===== src/rtl/pulse_sync_pkg.sv =====
// Shared constants for the toggle-based pulse synchronizer receiver.
// State encoding, default synchronizer depth and legal parameter ranges.
package pulse_sync_pkg;

    localparam logic ST_IDLE = 1'b0;
    localparam logic ST_HOLD = 1'b1;

    localparam int unsigned SYNC_STAGES_DEF = 2;
    localparam int unsigned SYNC_STAGES_MIN = 2;
    localparam int unsigned SYNC_STAGES_MAX = 4;

    localparam int unsigned ACK_DLY_MIN = 1;
    localparam int unsigned ACK_DLY_MAX = 15;

    // Delay counter must hold ACK_DLY_MAX - 1.
    localparam int unsigned DLY_W = 4;

endpackage


===== src/rtl/sync_ff.sv =====
// N-stage single-bit synchronizer for asynchronous inputs entering a clock domain.
// Synchronous active-low reset clears the whole chain.
module sync_ff
    import pulse_sync_pkg::*;
#(
    parameter int unsigned N = SYNC_STAGES_DEF
) (
    input  logic clk,
    input  logic rst_n,
    input  logic d,
    output logic q
);

    logic [N-1:0] chain;

    always_ff @(posedge clk) begin
        if (!rst_n) begin
            chain <= '0;
        end else begin
            chain <= {chain[N-2:0], d};
        end
    end

    assign q = chain[N-1];

endmodule


===== src/rtl/pulse_sync_rx.sv =====
// Destination-side receiver of the toggle pulse synchronizer: one d_out pulse per
// source toggle, delayed ack toggle back to the source, event count and overrun flag.
module pulse_sync_rx
    import pulse_sync_pkg::*;
#(
    parameter int unsigned SYNC_STAGES = SYNC_STAGES_DEF,
    parameter int unsigned ACK_DLY     = 1,
    parameter int unsigned CNT_W       = 8
) (
    input  logic             clk_dst,
    input  logic             rst_n,
    input  logic             tq,
    input  logic             clr_cnt,
    output logic             d_out,
    output logic             ack,
    output logic [CNT_W-1:0] rx_cnt,
    output logic             err_ovf
);

    localparam logic [DLY_W-1:0] DLY_INIT = DLY_W'(ACK_DLY - 1);

    logic             tq_s;
    logic             tq_d;
    logic             tq_edge;
    logic             state;
    logic             state_nxt;
    logic [DLY_W-1:0] dly_cnt;
    logic [DLY_W-1:0] dly_nxt;
    logic             tq_d_nxt;
    logic             d_out_nxt;
    logic             ack_nxt;
    logic             err_nxt;
    logic [CNT_W-1:0] cnt_nxt;
    logic             fire;
    logic             violation;

    sync_ff #(
        .N (SYNC_STAGES)
    ) u_sync (
        .clk   (clk_dst),
        .rst_n (rst_n),
        .d     (tq),
        .q     (tq_s)
    );

    // An unconsumed toggle shows up as a difference between tq_s and tq_d.
    assign tq_edge = tq_s ^ tq_d;

    always_ff @(posedge clk_dst) begin
        if (!rst_n) begin
            state <= ST_IDLE;
        end else begin
            state <= state_nxt;
        end
    end

    always_comb begin
        state_nxt = state;
        case (state)
            ST_IDLE: begin
                if (tq_edge) begin
                    state_nxt = ST_HOLD;
                end
            end
            ST_HOLD: begin
                if (dly_cnt == '0) begin
                    state_nxt = ST_IDLE;
                end
            end
            default: state_nxt = ST_IDLE;
        endcase
    end

    // Next values for the registered outputs and datapath.
    always_comb begin
        fire      = 1'b0;
        violation = 1'b0;
        d_out_nxt = 1'b0;
        tq_d_nxt  = tq_d;
        dly_nxt   = dly_cnt;
        ack_nxt   = ack;
        case (state)
            ST_IDLE: begin
                if (tq_edge) begin
                    fire      = 1'b1;
                    d_out_nxt = 1'b1;
                    tq_d_nxt  = tq_s;
                    dly_nxt   = DLY_INIT;
                end
            end
            ST_HOLD: begin
                // A toggle arriving here stays pending and is consumed back in IDLE.
                violation = tq_edge;
                if (dly_cnt == '0) begin
                    ack_nxt = ~ack;
                end else begin
                    dly_nxt = dly_cnt - DLY_W'(1);
                end
            end
            default: ;
        endcase

        err_nxt = violation | (err_ovf & ~clr_cnt);

        if (clr_cnt) begin
            cnt_nxt = fire ? CNT_W'(1) : '0;
        end else begin
            cnt_nxt = rx_cnt + CNT_W'(fire);
        end
    end

    always_ff @(posedge clk_dst) begin
        if (!rst_n) begin
            tq_d    <= 1'b0;
            d_out   <= 1'b0;
            ack     <= 1'b0;
            dly_cnt <= '0;
            rx_cnt  <= '0;
            err_ovf <= 1'b0;
        end else begin
            tq_d    <= tq_d_nxt;
            d_out   <= d_out_nxt;
            ack     <= ack_nxt;
            dly_cnt <= dly_nxt;
            rx_cnt  <= cnt_nxt;
            err_ovf <= err_nxt;
        end
    end

endmodule

===== config.mk =====
export PLATFORM = asap7
export DESIGN_NAME = pulse_sync_rx
export DESIGN_NICKNAME = d
export VERILOG_FILES = /design/src/rtl/pulse_sync_pkg.sv /design/src/rtl/sync_ff.sv /design/src/rtl/pulse_sync_rx.sv
export SDC_FILE = /design/constraint.sdc
export NUM_CORES = 1
export LEC_CHECK = 0
export ABC_CLOCK_PERIOD_IN_PS = 320
export BUFFER_PORTS_ARGS = -buffer_cell BUFx2_ASAP7_75t_R
export CAP_MARGIN = 5
export CORE_MARGIN = 1.5
export CORE_UTILIZATION = 50
export CORNER = WC
export DETAILED_ROUTE_END_ITERATION = 6
export PLACE_DENSITY = 0.81
export SLEW_MARGIN = 20
export SYNTH_ARGS = -nofsm -noshare
export SYNTH_HDL_FRONTEND = slang
export SYNTH_SLANG_ARGS = --single-unit

===== constraint.sdc =====
# times in ps, capacitances in fF
create_clock -name clk_dst -period 320 [get_ports clk_dst]
set_input_delay 80 -clock clk_dst [delete_from_list [all_inputs] [get_ports clk_dst]]
set_output_delay 80 -clock clk_dst [all_outputs]
set_load 2 [all_outputs]

==> impl_results.md, run 1 <==
* Routed length on M3 at 119 um
* Peak Freq at 3.00 GHz
* Setup WS pre-CTS at -5.84 ps
* Routed Antenna Nets at 0
* Vias per cell at 5.59
* Hold Vio Cnt, Final at 0
* Slew @ Worst Pin at 93.7 ps
* Global-route usage over all layers at 4.68%
* WL M4 at 19 um
* Placed insts at 153
* Largest net degree at the start of global routing at 12
* MaxCap Viol Count at 0
* Sequential share of the synthesized area at 43.2%
* DR WL/cell at 1.41 um
* Clock skew at 7.50 ps
* GRT overflow at 0
* Clock sink count at 19
* Synth Area per Inst at 0.130 sq um
* Netlist cell types at 27
* Buf/Inv on CP at 1
* Vias at 928
* Max-slew violation count at 0
* Worst Setup Path Type: register to register
* Setup TNS at -54.6 ps
* CTS max path bufs at 2
* Synth Net Count at 103
* Fin cells at 166
* Period utilization at 104%
* Cell leakage power at 240 nW
* Post-layout min period at 333 ps
* CP endpoint kind: register
* Drt pass-1 iters at 2
* Final setup margin at -12.8 ps
* Mapped Area at 12.8 sq um
* Post-Synthesis Cells at 99
* Starting Density at 52.6%
* Most area-hungry cell type in the Yosys netlist: DFFHQNx1
* Worst skew pair latency at 71 ps
* # DRC at 0
* Detailed Place HPWL at 158 um
* Max stage delay on crit path at 91 ps
* DIE AREA at 65.0 sq um
* Power Density at 6420 nW/um^2
* Synth Warn # at 1
* Worst setup SP type: register
* Post-synth top area share at 43.2%
* Fin util at 67.4%
* Critical Path Slowest Stage Cell: DFFHQNx1
* Final setup vio count at 6
* Failing checks: negative setup slack
* Row count at 18
* Layout area overhead at 28.2%
* Outcome: complete, but fails checks
* # diodes at 0
* First-pass GRT wire length at 390 um
* DRT Wirelength at 234 um
* Width of the die at 8.07 um
* Ranking of synthesized cells by area: DFFHQNx1 (43%), INVx1 (6.5%), AND2x2 (6.1%), XNOR2x1 (5.5%), XNOR2x2 (3.8%)
* H-Tree Depth at 1
* Io pins at 15
* Critical Path AT at 391 ps
* Die Ht at 8.07 um
* M2 wire length at 86 um
* Clock root buffer: BUFx2
* Total clock buffers created by CTS at 3
* Slew headroom at 70.7%
* Share of layout cells above drive strength 1 at 47.7%
* # nets final at 135
* Reg clk slew, reported paths at 55 ps
* CP required at 378 ps
* Initial drt markers at 59
* Number of buffers added on ports at 14
* CP delay by family, top: simple AND/OR/NAND/NOR gates
* CTS tree: built
* Core area at 24.4 sq um
* RSZ-0062 raised after global routing: yes
* GP Congestion at 0.492
* VDD IR max at 3.40 mV
* Max FO, Critical Path at 3
* Yosys reg bits at 19
* Vias in the first global route at 844
* Hold Crit Class: input port to register
* CP cell instances: BUFx3 -> OR4x1 -> OR5x1 -> XNOR2x1 -> AND2x4
* Final total power at 0.106 mW
kinds of logic (layout without fill, tap and decap cells):
family | count (synthesis) | count (layout) | share of synthesized area, %
xor gates and xnor gates | 7 | 8 | 9.20
DFF | 19 | 19 | 43.2
AOI/OAI and AO/OA | 8 | 8 | 6.82
buffers and inverters | 24 | 54 | 9.89
and+or+nand+nor | 41 | 41 | 30.9
per-layer routing:
metal / up-vias / GRT usage, % / share of wire, %
M1: 378 / - / -
M2: 479 / 9.93 / 37
M3: 56 / 9.00 / 51
M4: 15 / 1.61 / 8.1
M5: 0 / 2.33 / 3.4
M6: 0 / 0 / 0
M7: - / 0 / 0
cell usage after synthesis (all sizes together):
| master | instances |
|---|---|
| NAND2 | 3 |
| OR5 | 3 |
| INV | 20 |
| OR2 | 2 |
| OAI21 | 1 |
| OR3 | 3 |
| OR4 | 5 |
| AND2 | 10 |
| XNOR2 | 7 |
| AND4 | 5 |
| AND5 | 1 |
| OAI22 | 1 |
| OA21 | 4 |
| OA211 | 1 |
| NOR2 | 4 |
| AO21 | 1 |
| BUF | 4 |
| DFFHQN | 19 |
| AND3 | 5 |
final cells by class:
| cell class | instances | area, sq um |
|---|---|---|
| well taps | 36 | 1.05 |
| inverters | 20 | 0.933 |
| fillers | 129 | 7.96 |
| flip-flops and latches | 19 | 5.54 |
| repair buffers | 30 | 2.30 |
| clock buffers | 4 | 0.423 |
| multi-input cells | 57 | 6.20 |
layout by cell type, fill, tap and decap left out:
master	instances
BUFx2	29
DFFHQNx1	19
INVx1	16
AND2x2	9
XNOR2x1	5
INVx2	4
NOR2x1	4
AND3x1	4
OA21x2	4
AND4x1	4
OR4x1	3
OR5x1	3
XNOR2x2	3
OR3x1	3
NAND2x1	3
BUFx3	3
OR2x2	2
OR4x2	2
AND3x2	1
OAI21x1	1
AND4x2	1
AO21x1	1
AND2x4	1
AND5x1	1
OAI22x1	1
OA211x2	1
BUFx10	1
BUFx6f	1
final timing paths:
| kind | from | cells past startpoint | end | slack (ps) |
|---|---|---|---|---|
| min | tq | 2 | u_sync.chain[0] | 29 |
| min reg2reg | u_sync.chain[0] | 1 | u_sync.chain[1] | 76 |
| max reg2reg | rx_cnt[2] | 5 | rx_cnt[6] | -13 |
| max | rx_cnt[2] | 5 | rx_cnt[6] | -13 |
through the flow:
step	hold WS [ps]	area, sq um
3_5_place_dp	76.7	15.1
4_1_cts	29.4	16.1
2_1_floorplan	71.2	12.8
3_3_place_gp	73.3	15.1
5_1_grt	25.3	16.4
6_report	28.9	16.4
sequential cells by signal, indices dropped and copies added (netlist names):
name,cells
ack,1
d_out,1
dly_cnt,4
err_ovf,1
rx_cnt,8
state,1
tq_d,1
u_sync.chain,2
repair_timing:
action                     CTS  global route
pin swaps                    3             2
gates resized for setup      3             4
cloned                       1             0
setup buffers                5             3
setup endpoints to repair   10            14
hold buffers                 0             0
where the power goes:
| part | internal, mW | leakage [nW] | switching (mW) | total [mW] |
|---|---|---|---|---|
| Combinational | 0.00592 | 184 | 0.00595 | 0.0121 |
| Clock | 0.0178 | 7.07 | 0.0178 | 0.0356 |
| Sequential | 0.0568 | 48.9 | 0.00109 | 0.0579 |
| Total | 0.0805 | 240 | 0.0249 | 0.106 |
No activity file was read; power rests on OpenSTA's default activity.
==> run 2, diff against run 1 <==
--- a/config.mk
+++ b/config.mk
@@ -5,14 +5,15 @@
 export SDC_FILE = /design/constraint.sdc
 export NUM_CORES = 1
 export LEC_CHECK = 0
-export ABC_CLOCK_PERIOD_IN_PS = 320
+export ABC_CLOCK_PERIOD_IN_PS = 405
 export BUFFER_PORTS_ARGS = -buffer_cell BUFx2_ASAP7_75t_R
 export CAP_MARGIN = 5
 export CORE_MARGIN = 1.5
 export CORE_UTILIZATION = 50
 export CORNER = WC
 export DETAILED_ROUTE_END_ITERATION = 6
-export PLACE_DENSITY = 0.81
+export PLACE_DENSITY = 0.78
+export RECOVER_POWER = 25
 export SLEW_MARGIN = 20
 export SYNTH_ARGS = -nofsm -noshare
 export SYNTH_HDL_FRONTEND = slang
==> constraint.sdc (replaced) <==
# times in ps, capacitances in fF
create_clock -name clk_dst -period 405 [get_ports clk_dst]
set_input_delay 101.25 -clock clk_dst [delete_from_list [all_inputs] [get_ports clk_dst]]
set_output_delay 101.25 -clock clk_dst [all_outputs]
set_load 2 [all_outputs]
==> impl_results.md, run 2 (same netlist as run 1, synthesis figures left out) <==
* Outcome: completed
* DR WL/cell at 1.21 um
* Period utilization at 86.3%
* Slew @ Worst Pin at 118 ps
* Setup TNS at 0 ps
* CTS tree: built
* Top flop regs: rx_cnt: 8 flops, dly_cnt: 4 flops, u_sync.chain: 2 flops
* Starting Density at 52.6%
* Hold Crit Class: input port to register
* Max-slew violation count at 0
* Worst skew pair latency at 66 ps
* Power Density at 4960 nW/um^2
* Detailed Place HPWL at 143 um
* Total clock buffers created by CTS at 3
* Critical Path Slowest Stage Cell: DFFHQNx1
* Area after DPL at 14.6 sq um
* Largest net degree at the start of global routing at 13
* CP endpoint kind: output pin
* Clock skew at 5.05 ps
* Global-route usage over all layers at 3.84%
* CP required at 304 ps
* WP depth at 2
* Largest register FFs at 8
* MaxCap Viol Count at 0
* Post-layout min period at 350 ps
* DIE AREA at 65.0 sq um
* # nets final at 119
* Max FO, Critical Path at 5
* # DRC at 0
* Peak Freq at 2.86 GHz
* Routed Antenna Nets at 0
* Io pins at 15
* Hold Path Stages at 2
* Worst Setup Path Type: register to output pin
* Buf/Inv on CP at 2
* Die Ht at 8.07 um
* Critical Path AT at 248 ps
* H-Tree Depth at 1
* CP delay by family, top: flip-flops
* Number of buffers added on ports at 14
* Clock sink count at 19
* VDD IR max at 2.25 mV
* Row count at 18
* Post-CTS Hold Buffers at 0
* Final setup vio count at 0
* Post-CTS Setup Inserts at 0
* Drt pass-1 iters at 3
* Reg2reg path depth at 4
* Vias at 792
* Post-route cell area at 14.9 sq um
* DRT Wirelength at 181 um
* CTS max path bufs at 2
* Share of layout cells above drive strength 1 at 37.7%
* Cell leakage power at 202 nW
* Post_cts resized at 0
* Worst setup SP type: register
* GRT overflow at 0
* # diodes at 0
* Core area at 24.4 sq um
* Slew headroom at 63.0%
* Layout area overhead at 15.9%
* Vias in the first global route at 762
* Hold Vio Cnt, Final at 0
* Clock root buffer: BUFx2
* Max stage delay on crit path at 110 ps
* Reg clk slew, reported paths at 48 ps
* Commonest non-fill, non-tap cell in the layout: INVx1
* Vias per cell at 5.28
* GP Congestion at 0.487
* RSZ-0062 raised after global routing: no
* Width of the die at 8.07 um
* Top reg by flops: rx_cnt
* Most frequent cells in the layout: INVx1 (20), DFFHQNx1 (19), BUFx2 (19), AND2x2 (9)
* Initial drt markers at 56
* CP cell instances: INVx1 -> BUFx2
* First-pass GRT wire length at 328 um
[run 2: changes by cell type in the layout (fill, tap and decap cells not counted), sizes merged]
cell   previous run  this run
XNOR2             8         7
BUF              34        19
[run 2: metrics by stage]
step	instances	power (mW)	setup WS (ps)	util (%)	hold WS (ps)
after CTS	150	0.0745	51.7	61.0	55.0
after global routing	150	0.0764	40.7	60.9	51.2
final	150	0.0738	55.3	60.9	56.6
after floorplan	99	0.0543	70.5	-	71.2
after detailed placement	146	0.0553	66.0	59.8	73.5
after global placement	146	0.0552	70.4	59.8	73.0
[run 2: path summary, 6_finish.rpt]
| path | from | to | slack, ps |
|---|---|---|---|
| worst max-delay path | rx_cnt[1] | rx_cnt[1] | 55 |
| worst min-delay path | tq | u_sync.chain[0] | 57 |
| worst max register to register | u_sync.chain[1] | rx_cnt[3] | 59 |
| worst min register to register | u_sync.chain[0] | u_sync.chain[1] | 72 |
[run 2: layout make-up]
cell class | count | area (sq um)
inverters | 20 | 0.875
fillers | 148 | 9.54
flip-flops and latches | 19 | 5.54
clock buffers | 4 | 0.292
multi-input cells | 56 | 6.02
repair buffers | 15 | 1.09
well taps | 36 | 1.05
[run 2: routing by layer]
layer / track usage, % / wire length (um)
M7: 0 / 0
M6: 0 / 0
M5: 1.95 / 8
M4: 1.67 / 14
M3: 6.61 / 80
M2: 8.71 / 77
[run 2: power breakdown]
group | internal [mW] | switching (mW) | total [mW]
Combinational | 0.00342 | 0.00393 | 0.00749
Sequential | 0.0449 | 0.000887 | 0.0458
Clock | 0.00783 | 0.0127 | 0.0205
Total | 0.0561 | 0.0175 | 0.0738
==> run 3, diff against run 2 <==
--- a/config.mk
+++ b/config.mk
@@ -5,7 +5,7 @@
 export SDC_FILE = /design/constraint.sdc
 export NUM_CORES = 1
 export LEC_CHECK = 0
-export ABC_CLOCK_PERIOD_IN_PS = 405
+export ABC_CLOCK_PERIOD_IN_PS = 450
 export BUFFER_PORTS_ARGS = -buffer_cell BUFx2_ASAP7_75t_R
 export CAP_MARGIN = 5
 export CORE_MARGIN = 1.5
==> constraint.sdc (replaced) <==
# times in ps, capacitances in fF
create_clock -name clk_dst -period 450 [get_ports clk_dst]
set_input_delay 45 -clock clk_dst [delete_from_list [all_inputs] [get_ports clk_dst]]
set_output_delay 45 -clock clk_dst [all_outputs]
set_load 2 [all_outputs]
==> impl_results.md, run 3 (same netlist as run 1, synthesis figures left out) <==
* Outcome: completed
* Worst setup SP type: register
* Setup TNS at 0 ps
* Cell leakage power at 207 nW
* Share of layout cells above drive strength 1 at 39.1%
* Register Area at 5.54 sq um
* Post-CTS Setup Inserts at 0
* Number of buffers added on ports at 14
* DIE AREA at 65.0 sq um
* Min-delay src: clr_cnt
* DR WL/cell at 1.35 um
* Total clock buffers created by CTS at 3
* Switch Pwr at 0.0171 mW
* Area occupied by multi-input gates at 6.02 sq um
* Routed length on M3 at 93 um
* Post-layout min period at 346 ps
* DRT Wirelength at 204 um
* Fillers at 144
* CP required at 499 ps
* Die Ht at 8.07 um
* Io pins at 15
* Worst Setup Path Type: register to register
* Gate power share at 9.6%
* CP endpoint kind: register
* Switching Share at 23.2%
* VDD IR max at 2.02 mV
* Final total power at 0.0735 mW
* Reg2reg path depth at 4
* Pint at 0.0562 mW
* Clk network pwr share at 34.3%
* RSZ-0062 raised after global routing: no
* First-pass GRT wire length at 342 um
* Starting Density at 52.6%
* Max FO, Critical Path at 11
* Global-route usage over all layers at 3.91%
* Critical Path AT at 395 ps
* WL M4 at 16 um
* Launching point of the worst reg2reg path: u_sync.chain[1]
* Row count at 18
* Fin cells at 151
* Worst skew pair latency at 68 ps
* Power Density at 4870 nW/um^2
* Max stage delay on crit path at 101 ps
* Routed Antenna Nets at 0
* Clock sink count at 19
* Layout area overhead at 17.6%
* Buf/Inv on CP at 0
* Period utilization at 76.8%
* Clock skew at 5.05 ps
* Initial drt markers at 32
* Drt pass-1 iters at 2
* Final setup vio count at 0
* M2 wire length at 85 um
* Post_cts resized at 0
* Vias in the first global route at 808
* Reg clk slew, reported paths at 52 ps
* Hold Crit Class: input port to register
* GRT overflow at 0
* Clock root buffer: BUFx2
* Hold Vio Cnt, Final at 0
* # nets final at 120
* GP Congestion at 0.477
* Top flop regs: rx_cnt: 8 flops, dly_cnt: 4 flops, u_sync.chain: 2 flops
* CTS max path bufs at 2
* Max-slew violation count at 0
* Peak Freq at 2.89 GHz
* # DRC at 0
* Crit Reg-Reg Endpoint: rx_cnt[3]
* Largest net degree at the start of global routing at 13
* Placed insts at 146
* Detailed Place HPWL at 151 um
* Reg-to-reg slack, setup at 104 ps
* CP cell instances: XNOR2x1 -> OR5x1 -> NAND2x1 -> AND3x2
* Hold Path Stages at 3
* CP delay by family, top: simple AND/OR/NAND/NOR gates
* Largest register FFs at 8
* Slew headroom at 61.9%
* Vias at 844
* Core area at 24.4 sq um
* Width of the die at 8.07 um
* Most frequent cells in the layout: INVx1 (19), DFFHQNx1 (19), BUFx2 (19), AND2x2 (9)
* # diodes at 0
* Slew @ Worst Pin at 122 ps
* Vias per cell at 5.59
* Critical Path Slowest Stage Cell: DFFHQNx1
* CTS tree: built
* Top reg by flops: rx_cnt
* Hold path endpoint: err_ovf
* MaxCap Viol Count at 0
* H-Tree Depth at 1
* Flop pwr share at 56.2%
[run 3: cell count changes in the layout (fill, tap and decap cells not counted), sizes merged]
cell | previous run | this run
BUF | 19 | 20
[run 3: cell type report]
type / count / share of cell area [%]
clock buffers: 4 / 2.80
inverters: 20 / 5.89
multi-input cells: 56 / 39.9
flip-flops and latches: 19 / 36.7
well taps: 36 / 6.96
repair buffers: 16 / 7.73
[run 3: through the flow]
step	worst slack, ps	instance area, sq um	hold slack, ps	utilization [%]
2_1_floorplan	116	12.8	54.6	-
3_3_place_gp	115	14.6	72.7	59.8
3_5_place_dp	111	14.6	72.9	59.8
4_1_cts	103	15.1	12.1	61.8
5_1_grt	91.0	15.1	11.3	61.8
6_report	104	15.1	12.9	61.8
[run 3: worst max path at each step]
stage                          startpoint        end  slack, ps  depth (start not counted)
after global routing      u_sync.chain[1]  rx_cnt[3]         91                          4
after CTS                 u_sync.chain[1]  rx_cnt[3]        103                          4
after global placement    u_sync.chain[1]  rx_cnt[3]        115                          4
after detailed placement  u_sync.chain[1]  rx_cnt[3]        111                          4
final                     u_sync.chain[1]  rx_cnt[3]        104                          4
after floorplan           u_sync.chain[1]  rx_cnt[3]        116                          5
[run 3: tightest hold or removal path, stage by stage]
cell and delay (ps):
BUFx2 24, OAI22x1 13, AND2x2 28
[run 3: power groups by stage]
stage / registers, mW / clock network [mW] / logic [mW]
2_1_floorplan: 0.0428 / 0 / 0.00608
3_3_place_gp: 0.0429 / 0 / 0.00682
3_5_place_dp: 0.0430 / 0 / 0.00688
4_1_cts: 0.0413 / 0.0252 / 0.00703
5_1_grt: 0.0414 / 0.0258 / 0.00729
6_report: 0.0413 / 0.0252 / 0.00702
[run 3: what timing repair did]
action                                  CTS  global route
hold buffers                              1             0
endpoints found under the setup margin    0             0
endpoints found under the hold margin     1             0
[run 3: routing by layer]
metal | vias to the layer above | share of wire (%) | GRT usage (%)
M7 | - | 0 | 0
M6 | 0 | 0 | 0
M5 | 0 | 3.4 | 1.45
M4 | 11 | 7.8 | 1.86
M3 | 42 | 46 | 7.08
M2 | 444 | 42 | 8.83
M1 | 347 | - | -
